**src/rtl/deep_seq_step_chain.sv**
```systemverilog
// deep_seq_step_chain: one-step-per-cycle evaluator of the 20-op step table applied up to MAX_STEPS times
module deep_seq_step_chain #(
  parameter int WIDTH = 16,
  parameter int MAX_STEPS = 40
) (
  input  logic             clk,
  input  logic             rst,
  input  logic             dssc_in_valid,
  output logic             dssc_in_ready,
  input  logic [WIDTH-1:0] dssc_start_val,
  input  logic [5:0]       dssc_step_limit,
  output logic             dssc_out_valid,
  input  logic             dssc_out_ready,
  output logic [WIDTH-1:0] dssc_end_val,
  output logic [5:0]       dssc_step_cnt
);
  typedef enum logic [1:0] {IDLE, RUN, DONE} state_t;
  localparam logic [5:0] LIM_MAX = 6'(MAX_STEPS);
  state_t state_q, state_d;
  logic [WIDTH-1:0] acc_q, acc_d, step_val;
  logic [5:0] lim_q, lim_d, cnt_q, cnt_d, lim_in;
  logic [4:0] j;
  assign lim_in = dssc_step_limit > LIM_MAX ? LIM_MAX : dssc_step_limit;
  assign j = 5'(cnt_q % 6'd20);
  always_comb begin
    step_val = acc_q;
    case (j)
      5'd0:  step_val = acc_q + WIDTH'(1);
      5'd1:  step_val = acc_q * WIDTH'(2);
      5'd2:  step_val = acc_q - WIDTH'(3);
      5'd3:  step_val = acc_q ^ WIDTH'(4);
      5'd4:  step_val = acc_q | WIDTH'(5);
      5'd5:  step_val = acc_q & WIDTH'(6);
      5'd6:  step_val = acc_q + WIDTH'(7);
      5'd7:  step_val = acc_q - WIDTH'(8);
      5'd8:  step_val = acc_q ^ WIDTH'(9);
      5'd9:  step_val = acc_q | WIDTH'(10);
      5'd10: step_val = acc_q & WIDTH'(11);
      5'd11: step_val = acc_q + WIDTH'(12);
      5'd12: step_val = acc_q - WIDTH'(13);
      5'd13: step_val = acc_q ^ WIDTH'(14);
      5'd14: step_val = acc_q | WIDTH'(15);
      5'd15: step_val = acc_q + WIDTH'(16);
      5'd16: step_val = acc_q * WIDTH'(17);
      5'd17: step_val = acc_q - WIDTH'(18);
      5'd18: step_val = acc_q ^ WIDTH'(19);
      5'd19: step_val = acc_q | WIDTH'(20);
      default: step_val = acc_q;
    endcase
  end
  always_comb begin
    state_d = state_q;
    acc_d = acc_q;
    lim_d = lim_q;
    cnt_d = cnt_q;
    case (state_q)
      IDLE: if (dssc_in_valid) begin
        acc_d = dssc_start_val;
        lim_d = lim_in;
        cnt_d = '0;
        state_d = lim_in == '0 ? DONE : RUN;
      end
      RUN: begin
        acc_d = step_val;
        cnt_d = cnt_q + 6'd1;
        state_d = cnt_q + 6'd1 == lim_q ? DONE : RUN;
      end
      DONE: state_d = dssc_out_ready ? IDLE : DONE;
      default: state_d = IDLE;
    endcase
  end
  always_ff @(posedge clk) begin
    if (rst) begin
      state_q <= IDLE;
      acc_q <= '0;
      lim_q <= '0;
      cnt_q <= '0;
    end else begin
      state_q <= state_d;
      acc_q <= acc_d;
      lim_q <= lim_d;
      cnt_q <= cnt_d;
    end
  end
  assign dssc_in_ready = state_q == IDLE;
  assign dssc_out_valid = state_q == DONE;
  assign dssc_end_val = acc_q;
  assign dssc_step_cnt = cnt_q;
endmodule
```
**config.mk**
```make
export PLATFORM = ihp-sg13g2
export DESIGN_NAME = deep_seq_step_chain
export DESIGN_NICKNAME = d
export VERILOG_FILES = /design/src/rtl/deep_seq_step_chain.sv
export SDC_FILE = /design/constraint.sdc
export NUM_CORES = 1
export LEC_CHECK = 0
export BUFFER_PORTS_ARGS = -buffer_cell sg13g2_buf_4
export CAP_MARGIN = 10
export CELL_PAD_IN_SITES_DETAIL_PLACEMENT = 1
export CELL_PAD_IN_SITES_GLOBAL_PLACEMENT = 1
export CORE_MARGIN = 18
export CORE_UTILIZATION = 50
export DETAILED_ROUTE_END_ITERATION = 7
export PLACE_DENSITY = 0.95
export REMOVE_ABC_BUFFERS = 1
export SLEW_MARGIN = 0
export SYNTH_ARGS = -nofsm -noshare
export SYNTH_HDL_FRONTEND = slang
export SYNTH_SLANG_ARGS = --single-unit
```
**constraint.sdc**
```tcl
create_clock -name clk -period 5.1 [get_ports clk]
set_input_delay 1.275 -clock clk [delete_from_list [all_inputs] [get_ports clk]]
set_output_delay 1.275 -clock clk [all_outputs]
set_load 0.05 [all_outputs]
```
# Word level (Yosys, flattened, before mapping)
# Index checks and enable logic that the tools add are counted.
[word_totals]
register_bits = 30
latch_bits = 0
mem_bits_rw = 0
romBits = 0
input_bits = 26
word_cells = 87
n_memories = 0
[op_classes]
add_sub_neg = 9
n_mul = 1
div_mod_pow = 1
n_lt_le_gt_ge = 1
eq_ne = 39
shift = 0
n_mux = 11
bitwise = 4
n_reduce_logical = 12
[op_table]
columns = ["operator", "count"]
rows = [
  ["16-bit case mux with 20 select lines", 1],
  ["5-bit by 4-bit equality test with 1-bit output, second input constant", 8],
  ["16-bit by 1-bit inequality test with 1-bit output, second input constant", 2],
  ["16-bit case mux with 2 select lines", 1],
  ["16-bit by 4-bit subtractor with 16-bit output, second input constant", 2],
  ["15-bit by 1-bit inequality test with 1-bit output, second input constant", 2],
  ["2-bit inequality test, second input constant", 11],
  ["5-bit by 3-bit equality test with 1-bit output, second input constant", 4],
  ["5-bit equality test, second input constant", 4],
  ["9-bit AND reduction", 2],
  ["17-bit by 1-bit inequality test with 1-bit output, second input constant", 1],
  ["16-bit by 1-bit adder with 16-bit output, second input constant", 1],
  ["16-bit by 3-bit adder with 16-bit output, second input constant", 1],
  ["16-bit by 4-bit adder with 16-bit output, second input constant", 1],
  ["16-bit by 5-bit adder with 16-bit output, second input constant", 1],
  ["16-bit by 5-bit multiplier with 16-bit output, second input constant", 1],
  ["16-bit 2-to-1 mux", 1],
  ["8-bit AND reduction", 2],
  ["16-bit by 2-bit subtractor with 16-bit output, second input constant", 1],
  ["16-bit by 5-bit subtractor with 16-bit output, second input constant", 1],
  ["13-bit by 1-bit inequality test with 1-bit output, second input constant", 1],
  ["6-bit 2-to-1 mux", 2],
  ["6-bit case mux with 2 select lines", 1],
  ["11-bit AND reduction", 1],
  ["other kinds (19)", 25],
]

# Longest topological paths before layout
# Gate-level depths: netlist of the first run.
[logic_depth]
ltp_word = 6
ltp_mapped = 14

# Least setup slack after synthesis of the first run
# No wires, ideal clock.
[synth_timing]
kind = "input port to flip-flop"
start = "input dssc_in_valid"
end = "register acc_q[5] (netlist: dssc_end_val[5])"
t_arrival_ns = 2.020
setup_slack_ns = 2.964
cell_stages = 7
cell_sequence = "nand2_1 > and2_1 > buf_2 > nor2_2 > mux2_1 > nor3_2 > a21o_1"
[synth_between]
elab_chain_len = 2
[synth_lines]
columns = ["element", "line", "rtl"]
rows = [
  ["from (decl)", "8", "input logic dssc_in_valid,"],
  ["2-bit inequality test (no line)", "--", ""],
  ["11-bit AND reduction (no line)", "--", ""],
  ["to (signal assigned)", "75", "acc_q <= '0;"],
  ["to (signal assigned)", "80", "acc_q <= acc_d;"],
  ["to (decl)", "20", "logic [WIDTH-1:0] acc_q, acc_d, step_val;"],
]
# Every way passes these cells.
# A chain may end at the register's enable or synchronous reset.

# Worst setup path after layout of the first run
[layout_timing]
start = "register cnt_q[3] (netlist: dssc_step_cnt[3])"
end = "register acc_q[13] (netlist: dssc_end_val[13])"
[layout_between]
elab_chain_len = 4
word_cells_on_any_way = 33
[layout_lines]
columns = ["element", "line", "rtl"]
rows = [
  ["from (decl)", "21", "logic [5:0] lim_q, lim_d, cnt_q, cnt_d, lim_in;"],
  ["from (signal assigned)", "82", "cnt_q <= cnt_d;"],
  ["6-bit by 5-bit modulo with 6-bit output *", "24", "assign j = 5'(cnt_q % 6'd20);"],
  ["5-bit equality test (tied with other cells)", "27", "case (j)"],
  ["13-bit by 1-bit inequality test with 1-bit output (no line) (tied with other cells)", "--", ""],
  ["11-bit AND reduction (no line) / 16-bit case mux with 2 select lines (equally long branches)", "--", ""],
]
# Every way passes the cells marked *; elsewhere a longest branch is shown, timed or not.

==> results of run 1 <==
[worst reg2reg max path, stage delays in order (launching register included)]
cell	delay (ns)
dfrbpq_1	0.22
buf_1	0.18
buf_1	0.19
buf_1	0.21
nor2b_1	0.09
buf_1	0.18
a22oi_1	0.34
o21ai_1	0.21
nand2_2	0.15
nand2_2	0.17
buf_1	0.20
nor4_1	0.17
a22oi_1	0.13
a21oi_1	0.11
[cells by family after synthesis]
group	after synthesis	share of synthesized area
xor+xnor	34	0.0462
other cells	1	0.000680
flops	30	0.138
simple gates	442	0.375
mux	9	0.0153
buf+inv	132	0.128
compound gates	299	0.297
[routing by layer]
| metal | up-vias | part of all wire | wire length (um) |
|---|---|---|---|
| Metal3 | 632 | 0.44 | 15600 |
| Metal4 | 33 | 0.11 | 3900 |
| Metal1 | 3593 | - | - |
| Metal2 | 3702 | 0.44 | 15300 |
| Metal5 | - | 0.0090 | 318 |
[cell type report]
type,instances,share of cell area
clock inverters,2,0.000955
inverters,33,0.0167
flip-flops and latches,30,0.129
tie cells,30,0.0191
clock buffers,9,0.0186
multi-input cells,784,0.687
repair buffers,154,0.129
[synthesized netlist by cell type, drive strengths merged]
cell type / n / share of area
a21o: 34 / 0.041
a21oi: 84 / 0.075
a221oi: 40 / 0.054
a22oi: 38 / 0.039
and2: 16 / 0.014
and3: 10 / 0.012
and4: 6 / 0.0083
buf: 98 / 0.11
dfrbpq: 30 / 0.14
dlygate4sd1: 1 / 0.0014
inv: 33 / 0.018
mux2: 9 / 0.015
nand2: 92 / 0.065
nand2b: 17 / 0.015
nand3: 62 / 0.053
nand3b: 4 / 0.0048
nand4: 28 / 0.029
nor2: 102 / 0.072
nor2b: 22 / 0.019
nor3: 49 / 0.044
nor4: 20 / 0.023
o21ai: 103 / 0.088
or2: 4 / 0.0034
or3: 5 / 0.0061
or4: 5 / 0.0068
tiehi: 1 / 0.00068
xnor2: 24 / 0.033
xor2: 10 / 0.014
[layout by cell type, fill, tap and decap left out, types with 5 or more instances in the layout]
| master | instances |
|---|---|
| a21o_1 | 33 |
| xnor2_1 | 24 |
| nor3_1 | 45 |
| a22oi_1 | 38 |
| and2_1 | 16 |
| buf_4 | 49 |
| nor2b_1 | 20 |
| nand2b_1 | 15 |
| or4_1 | 5 |
| nor4_1 | 17 |
| buf_8 | 9 |
| nand2_1 | 86 |
| xor2_1 | 10 |
| buf_1 | 105 |
| a221oi_1 | 40 |
| a21oi_1 | 76 |
| nand4_1 | 28 |
| a21oi_2 | 8 |
| nor2_2 | 7 |
| dfrbpq_1 | 30 |
| nand3_1 | 62 |
| tiehi | 30 |
| o21ai_1 | 103 |
| and4_1 | 5 |
| nand2_2 | 6 |
| and3_1 | 10 |
| nor2_1 | 95 |
| inv_1 | 31 |
| mux2_1 | 9 |
[per-stage QoR]
step                      instances  utilization  hold WS [ns]
final                          1042        0.546         0.322
after global routing           1042        0.546         0.350
after CTS                      1042        0.546         0.329
after detailed placement       1031        0.535         0.322
after global placement         1031        0.535         0.313
after floorplan                 877            -         0.279
[state kept, by name, summed over array words and instances (netlist names)]
| name | flops |
|---|---|
| lim_q | 6 |
| dssc_end_val | 16 |
| state_q | 2 |
| dssc_step_cnt | 6 |
[worst max-delay path by stage]
stage | startpoint | to | depth (start not counted)
5_1_grt | dssc_step_cnt[4] | dssc_end_val[7] | 14
6_report | dssc_step_cnt[3] | dssc_end_val[13] | 13
2_1_floorplan | dssc_step_cnt[4] | dssc_end_val[6] | 9
4_1_cts | dssc_step_cnt[4] | dssc_end_val[7] | 14
3_3_place_gp | dssc_step_cnt[4] | dssc_end_val[7] | 14
3_5_place_dp | dssc_step_cnt[4] | dssc_end_val[7] | 14
[power by group through the flow]
stage	Sequential, mW	Clock (mW)	Combinational (mW)
finish	0.370	0.221	0.439
global route	0.372	0.234	0.469
CTS	0.370	0.220	0.425
detailed placement	0.372	0	0.421
global placement	0.372	0	0.407
floorplan	0.416	0	0.216
==> metrics.csv, run 1 <==
stage,metric,value,unit
outcome,status,"finished, final reports clean",
critical_path,r2r_setup_slack,2.42,ns
power_and_ir_drop,swShare,0.401,
layout,synthToLayoutAreaGrowth,6.82,%
drt,antenna_left,0,
timing,fmax,373,MHz
die,core,20900,um2
die,die-area,33200,um2
global_routing,grt_overflow,0,
placed_design,dpl.hpwl,27.7,mm
critical_path,cp.arrival,2.72,ns
global_routing,globalRoutemetal3Util,0.216,
layout,drive_gt1_frac,0.0931,
critical_path,reg2reg_to,dssc_end_val[13],
timing,rsz0062_at_grt,false,
global_routing,metal4_usage,0.0111,
drt,drcViolationCount,0,
drt,drtIter0Drc,786,
power_and_ir_drop,seqPwrFrac,0.359,
drt,wirelength,35.2,mm
global_routing,grt_pass1_wl,53.8,mm
critical_path,criticalPathCategory,flip-flop to flip-flop,
yosys,yosys_register_bits,30,
power_and_ir_drop,power_density,90.4,nW/um2
power_and_ir_drop,pwr-share-clk,0.215,
timing,fin_crit_sh,0.525,
die,initial_utilization,0.511,
drt,vias_per_cell,7.64,
critical_path,cp_max_fo,8,
global_routing,antenna_found_initial,0,
die,ioPinCount,50,
timing,setup_tns,0,ns
clock_network,cts.clk_slew.worst_paths,0.03,ns
timing,clock_skew,0.00382,ns
timing,slew-limit-headroom,0.732,
drt,dr.pass1.iters,5,
layout,register_area,1470,um2
clock_network,cts.sinks,30,
die,die_y,182,um
global_routing,track_usage,0.140,
timing,fin_ws,2.42,ns
yosys,syn_area,10700,um2
critical_path,cp_top_family,buffers and inverters,
critical_path,worst_path_most_repeated_cell,buf_1,
critical_path,r2r_cells,13,
clock_network,cts_made_buffers,9,
placed_design,dp_slack,2.57,ns
clock_network,postCtsSetupBuffers,0,
critical_path,cpMaxStageDelayCell,a22oi_1,
clock_network,cts.path.max_buffers,2,
clock_network,cts_resized,0,
power_and_ir_drop,p_leak,501,nW
worst_hold_path,hp-start,lim_q[3],
global_routing,grtUsagemetal2,0.350,
worst_hold_path,holdPathStages,2,
yosys,synth_area_per_cell,11.3,um2
drt,vias,7960,
clock_network,cts_tree,built,
worst_hold_path,hold_class,flip-flop to flip-flop,
die,die-width,182,um
layout,n_antenna_cell,0,
placed_design,portBuffers,49,
critical_path,end_kind,flip-flop,
worst_hold_path,min_to,lim_q[3],
power_and_ir_drop,comb_power_share,0.426,
layout,nFillCells,1711,
yosys,netlist_instances,947,
clock_network,insertion_delay,0.18,ns
power_and_ir_drop,p_sw,0.413,mW
critical_path,r2r_start,dssc_step_cnt[3],
layout,final_nets,1068,
global_routing,grt_pass1_vias,7569,
global_routing,busiest_layer,Metal2,
timing,tightest_slew,0.672,ns
clock_network,htreeDepth,3,
timing,period_needed,2.68,ns
yosys,synthDistinctLibCells,44,
power_and_ir_drop,finalPower,1.03,mW
layout,fin_area,11400,um2
job,maxCapViolCount,0,
timing,slew_violations,0,
critical_path,worst-path-buf-inv,5,
clock_network,ctsRootBufferMaster,buf_8,
global_routing,grt_max_degree,9,
placed_design,gp_congestion,0.574,
power_and_ir_drop,power.internal,0.617,mW
timing,drv_fanout,0,
power_and_ir_drop,ir_drop,2870,uV
placed_design,dpl-instance-area,11200,um2
critical_path,crit_path_start_kind,flip-flop,
die,taps,0,
timing,setup_violations,0,
critical_path,max_stage_delay,0.34,ns
critical_path,crit_required,5.14,ns
clock_network,holdBufCountCts,0,
critical_path,path_cells,"buf_1, buf_1, buf_1, nor2b_1, buf_1, a22oi_1, o21ai_1, nand2_2, nand2_2, buf_1, nor4_1, a22oi_1, a21oi_1",
layout,multi_input_area,7830,um2
die,row_count,38,
drt,wl_per_cell,33.8,um
yosys,ys_warn_count,1,
yosys,yosysSeqAreaShare,0.138,
timing,hold_violations,0,
Power figures use the tool's default switching activity.
==> run 2, diff against run 1 <==
--- a/config.mk
+++ b/config.mk
@@ -5,14 +5,15 @@
 export SDC_FILE = /design/constraint.sdc
 export NUM_CORES = 1
 export LEC_CHECK = 0
+export ABC_AREA = 1
 export BUFFER_PORTS_ARGS = -buffer_cell sg13g2_buf_4
 export CAP_MARGIN = 10
 export CELL_PAD_IN_SITES_DETAIL_PLACEMENT = 1
 export CELL_PAD_IN_SITES_GLOBAL_PLACEMENT = 1
 export CORE_MARGIN = 18
-export CORE_UTILIZATION = 50
+export CORE_UTILIZATION = 45
 export DETAILED_ROUTE_END_ITERATION = 7
-export PLACE_DENSITY = 0.95
+export PLACE_DENSITY = 0.91
 export REMOVE_ABC_BUFFERS = 1
 export SLEW_MARGIN = 0
 export SYNTH_ARGS = -nofsm -noshare
==> constraint.sdc (replaced) <==
create_clock -name clk -period 2.8 [get_ports clk]
set_input_delay 0.7 -clock clk [delete_from_list [all_inputs] [get_ports clk]]
set_output_delay 0.7 -clock clk [all_outputs]
set_load 0.05 [all_outputs]
==> metrics.csv, run 2 <==
stage,metric,value,unit
clock_network,ctsRootBufferMaster,buf_4,
layout,layout_commonest_cell,nand2_1,
yosys,synth_common_cells,"nand2_1, nor2_1, inv_1",
global_routing,grt_max_degree,9,
drt,wl_per_cell,27.0,um
power_and_ir_drop,power.internal,0.955,mW
die,die-area,28600,um2
layout,fin_area,9120,um2
worst_hold_path,hold_class,flip-flop to flip-flop,
power_and_ir_drop,p_leak,415,nW
drt,wl_metal2,12.2,mm
timing,slew_violations,0,
power_and_ir_drop,ir_drop,2750,uV
drt,wirelength,24.1,mm
placed_design,dpl.hpwl,19.4,mm
yosys,synth-main-ff-cell,dfrbpq_1,
yosys,netlist.area_leader.share,0.184,
placed_design,gp_congestion,0.503,
placed_design,portBuffers,49,
job,maxCapViolCount,0,
drt,dr_wl_metal4,2.15,mm
yosys,yosys_register_bits,30,
layout,mostFrequentLayoutCells,"nand2_1, nor2_1, inv_1",
placed_design,dpl-instance-area,8870,um2
die,die-width,169,um
drt,drcViolationCount,0,
layout,drive_gt1_frac,0.110,
yosys,synth.area.top_cells,"dfrbpq_1, nand2_1, nor2_1",
clock_network,cts.sinks,30,
timing,fin_crit_sh,0.930,
timing,setup_violations,0,
timing,setup_tns,0,ns
global_routing,track_usage,0.115,
yosys,synth-simple-area-share,0.412,
critical_path,criticalPathCategory,flip-flop to flip-flop,
layout,synthToLayoutAreaGrowth,14.3,%
drt,antenna_left,0,
critical_path,r2r_setup_slack,0.20,ns
global_routing,grt_pass1_vias,5605,
layout,final_nets,917,
layout,largest_reg_flops,16,
die,initial_utilization,0.469,
clock_network,htreeDepth,3,
timing,tightest_slew,0.390,ns
drt,route.metal3.wl,9.66,mm
timing,hold_violations,0,
yosys,synth_compound_area_frac,0.206,
clock_network,cts.clk_slew.worst_paths,0.04,ns
critical_path,crit_required,2.91,ns
outcome,status,"finished, final reports clean",
yosys,synth_comb_area_leader,simple AND/OR/NAND/NOR gates,
yosys,synthDistinctLibCells,34,
timing,drv_fanout,0,
die,core,17000,um2
die,row_count,34,
critical_path,end_kind,flip-flop,
die,die_y,169,um
yosys,yosysSeqAreaShare,0.184,
timing,fmax,384,MHz
clock_network,insertion_delay,0.24,ns
clock_network,holdBufCountCts,0,
power_and_ir_drop,p_sw,0.570,mW
global_routing,antenna_found_initial,0,
power_and_ir_drop,pwr-share-clk,0.164,
global_routing,grt_overflow,0,
timing,slew-limit-headroom,0.845,
critical_path,cp_max_fo,6,
drt,vias_per_cell,6.41,
clock_network,cts.path.max_buffers,2,
yosys,syn_area,7980,um2
timing,clock_skew,0.0144,ns
power_and_ir_drop,finalPower,1.53,mW
yosys,netlist_instances,782,
clock_network,cts_made_buffers,9,
yosys,synth_xor_area_frac,0.0745,
yosys,synth_largest_area_cell,dfrbpq_1,
die,taps,0,
power_and_ir_drop,swShare,0.374,
global_routing,grt_pass1_wl,38.1,mm
drt,dr.pass1.iters,5,
power_and_ir_drop,power_density,167,nW/um2
timing,timing.hold.ws,0.332,ns
yosys,ys_warn_count,1,
critical_path,cp.arrival,2.71,ns
power_and_ir_drop,comb_power_share,0.403,
yosys,muxShareOfSynthArea,0,
clock_network,cts_tree,built,
timing,period_needed,2.60,ns
die,ioPinCount,50,
power_and_ir_drop,seqPwrFrac,0.433,
layout,n_antenna_cell,0,
yosys,yosysMostFrequentCell,nand2_1,
drt,drtIter0Drc,441,
drt,vias,5712,
yosys,synth_area_per_cell,10.2,um2
critical_path,crit_path_start_kind,flip-flop,
## run 2: changes by cell type in the layout (fill, tap and decap cells not counted), moves of 21 or more
cell,change
a21o_1,-27
a221oi_1,-32
a22oi_1,-26
buf_1,-47
inv_1,+68
nand2_1,+42
nor3_1,-21
o21ai_1,-34
## run 2: area by class of cell
class | count | area (um2)
clock buffers | 9 | 131
clock inverters | 2 | 10.9
fillers | 1443 | 7900
inverters | 104 | 601
multi-input cells | 607 | 5530
flip-flops and latches | 30 | 1480
tie cells | 30 | 218
repair buffers | 109 | 1160
## run 2: repair_timing
action / CTS / global route
setup endpoints to repair: 0 / 5
endpoints found under the hold margin: 0 / 0
setup buffers: 0 / 13
gates resized for setup: 0 / 4
## run 2: final timing paths
path	start	depth (start not counted)	end
setup / recovery	dssc_step_cnt[3]	26	dssc_end_val[14]
hold / removal	lim_q[5]	2	lim_q[5]
setup reg to reg	dssc_step_cnt[3]	26	dssc_end_val[14]
hold reg to reg	lim_q[5]	2	lim_q[5]
## run 2: cells by family (layout without fill, tap and decap cells)
logic type	Yosys count	count (layout)
buffers and inverters	144	224
AOI/OAI and AO/OA	168	168
xor gates and xnor gates	41	41
and+or+nand+nor	398	398
DFF	30	30
other	1	30
## run 2: routing by layer
metal	part of all wire	GRT usage	vias to the layer above
Metal1	-	-	2766
Metal2	0.51	0.310	2617
Metal3	0.40	0.162	321
Metal4	0.089	0.00829	8
Metal5	0.0024	0	-
## run 2: metrics by stage
stage,instances,utilization,worst slack [ns]
final,891,0.536,0.197
after global routing,891,0.536,-0.0346
after CTS,878,0.529,0.0422
after detailed placement,867,0.521,0.0629
after global placement,867,0.521,0.324
after floorplan,771,-,0.113
## run 2: worst max-delay path, cell delays in order, from the launching register on
cell,delay [ns]
dfrbpq_2,0.23
inv_2,0.05
a21oi_2,0.08
nand2_2,0.07
nand3_1,0.06
nand2_2,0.10
nor2_2,0.10
nand3_1,0.13
buf_1,0.12
inv_2,0.05
nor2_1,0.04
nor2b_2,0.10
nor2_2,0.06
nand2b_2,0.13
a21oi_2,0.08
nand2_2,0.06
nand3_1,0.06
nand3_1,0.12
nand2_2,0.07
nand3_1,0.13
nand3_1,0.13
nand3_1,0.14
nand3_1,0.08
nand3_1,0.10
nand2_1,0.07
nand2b_2,0.06
a21oi_2,0.05
## run 2: power groups by stage
stage | clock network (mW) | registers, mW | logic (mW)
floorplan | 0 | 0.723 | 0.330
global placement | 0 | 0.665 | 0.575
detailed placement | 0 | 0.667 | 0.601
CTS | 0.259 | 0.660 | 0.606
global route | 0.282 | 0.664 | 0.678
finish | 0.251 | 0.660 | 0.614
==> run 3, diff against run 2 <==
--- a/config.mk
+++ b/config.mk
@@ -11,9 +11,10 @@
 export CELL_PAD_IN_SITES_DETAIL_PLACEMENT = 1
 export CELL_PAD_IN_SITES_GLOBAL_PLACEMENT = 1
 export CORE_MARGIN = 18
-export CORE_UTILIZATION = 45
+export CORE_UTILIZATION = 46
+export CTS_BUF_LIST = sg13g2_buf_2 sg13g2_buf_4 sg13g2_buf_8
 export DETAILED_ROUTE_END_ITERATION = 7
-export PLACE_DENSITY = 0.91
+export PLACE_DENSITY = 0.92
 export REMOVE_ABC_BUFFERS = 1
 export SLEW_MARGIN = 0
 export SYNTH_ARGS = -nofsm -noshare
==> metrics.csv, run 3 (synthesized netlist as in run 2, its figures left out) <==
stage,metric,value,unit
critical_path,reg2reg_to,dssc_end_val[13],
placed_design,gp_congestion,0.495,
drt,drcViolationCount,0,
critical_path,cpMaxStageDelayCell,dfrbpq_2,
critical_path,crit_required,2.91,ns
die,ioPinCount,50,
clock_network,htreeDepth,3,
critical_path,cp_top_family,simple AND/OR/NAND/NOR gates,
clock_network,ctsRootBufferMaster,buf_4,
drt,vias_per_cell,6.44,
timing,fin_crit_sh,0.921,
critical_path,crit_path_start,dssc_step_cnt[3],
timing,slew-limit-headroom,0.829,
layout,n_antenna_cell,0,
outcome,status,"finished, final reports clean",
clock_network,insertion_delay,0.23,ns
global_routing,grt_pass1_wl,37.6,mm
clock_network,cts.sinks,30,
drt,wirelength,23.9,mm
layout,mostFrequentLayoutCells,"nand2_1, nor2_1, inv_1",
timing,hold_violations,0,
critical_path,r2r_start,dssc_step_cnt[3],
drt,dr.pass1.iters,5,
critical_path,crit_path_start_kind,flip-flop,
timing,period_needed,2.58,ns
die,row_count,34,
clock_network,holdBufCountCts,0,
critical_path,cp_max_fo,6,
timing,setup_violations,0,
layout,synthToLayoutAreaGrowth,13.9,%
critical_path,cp.arrival,2.68,ns
drt,dr_wl_metal4,1.92,mm
drt,top_layer,Metal5,
critical_path,endpoint,dssc_end_val[13],
job,maxCapViolCount,0,
power_and_ir_drop,ir_drop,3420,uV
layout,final_nets,912,
timing,fin_ws,0.222,ns
die,initial_utilization,0.474,
drt,vias,5706,
placed_design,portBuffers,49,
critical_path,r2r_cells,25,
global_routing,grt_pass1_vias,5610,
power_and_ir_drop,power_density,168,nW/um2
die,die-area,28100,um2
global_routing,antenna_found_initial,0,
critical_path,r2r_setup_slack,0.22,ns
critical_path,end_kind,flip-flop,
power_and_ir_drop,p_leak,408,nW
layout,drive_gt1_frac,0.112,
die,die-width,168,um
drt,wl_metal2,12.3,mm
placed_design,dp_slack,0.112,ns
timing,tightest_slew,0.429,ns
clock_network,cts.path.max_buffers,2,
timing,fmax,388,MHz
clock_network,cts_made_buffers,9,
placed_design,dpl.hpwl,19.3,mm
drt,antenna_left,0,
layout,layout_commonest_cell,nand2_1,
critical_path,max_stage_delay,0.23,ns
worst_hold_path,hold_class,flip-flop to flip-flop,
drt,drtIter0Drc,445,
placed_design,numPlacedInstances,866,
timing,clock_skew,0.00528,ns
layout,largest_reg_flops,16,
timing,drv_fanout,0,
critical_path,crit_cells,25,
critical_path,worst-path-buf-inv,3,
clock_network,cts_tree,built,
drt,route.metal3.wl,9.71,mm
layout,final_cell_count_no_fill,886,
die,taps,0,
drt,wl_per_cell,27.0,um
timing,slew_violations,0,
critical_path,worst_path_most_repeated_cell,nand3_1,
critical_path,criticalPathCategory,flip-flop to flip-flop,
global_routing,grt_overflow,0,
layout,nFillCells,1421,
global_routing,track_usage,0.115,
global_routing,grt_max_degree,9,
die,core,16800,um2
timing,timing.hold.ws,0.332,ns
clock_network,cts.clk_slew.worst_paths,0.04,ns
die,die_y,168,um
run 3: changes by cell type in the layout (fill, tap and decap cells not counted):
cell	delta
buf_1	-6
buf_4	+1
run 3: how the worst min path moves through the flow:
stage,from,end,slack (ns),depth (start not counted)
2_1_floorplan,lim_q[3],lim_q[3],0.29,2
3_3_place_gp,lim_q[5],lim_q[5],0.31,2
3_5_place_dp,lim_q[3],lim_q[3],0.32,2
4_1_cts,lim_q[3],lim_q[3],0.33,2
5_1_grt,lim_q[3],lim_q[3],0.37,2
6_report,lim_q[5],lim_q[5],0.33,2
run 3: repair_timing:
item,CTS,global route
setup endpoints to repair,0,4
setup buffers,0,9
resized for setup,0,4
run 3: routing by layer:
metal,vias to the layer above,track usage
Metal5,-,0
Metal1,2760,-
Metal2,2636,0.310
Metal4,4,0.00812
Metal3,306,0.163
run 3: cell type report:
cell class	count	area (um2)	share of cell area
Tie cell	30	218	0.0239
Sequential cell	30	1480	0.162
Clock buffer	9	131	0.0144
Clock inverter	2	10.9	0.00120
Inverter	104	601	0.0660
Multi-Input combinational cell	607	5530	0.608
Timing Repair Buffer	104	1130	0.124
run 3: power breakdown:
part	switching (mW)	internal (mW)
registers	0.0324	0.626
clock network	0.128	0.120
logic	0.408	0.209
run 3: worst min-delay path, stage by stage, from the launching register on:
cell and delay (ns):
dfrbpq_1 0.19, nor2_1 0.07, nor3_1 0.04
run 3: per-stage QoR:
stage | instance area (um2) | util | power (mW) | setup TNS, ns
after CTS | 9000 | 0.535 | 1.52 | 0
after global routing | 9090 | 0.540 | 1.62 | -0.0848
after floorplan | 7820 | - | 1.05 | 0
after detailed placement | 8860 | 0.526 | 1.27 | 0
final | 9090 | 0.540 | 1.52 | 0
after global placement | 8860 | 0.526 | 1.24 | 0
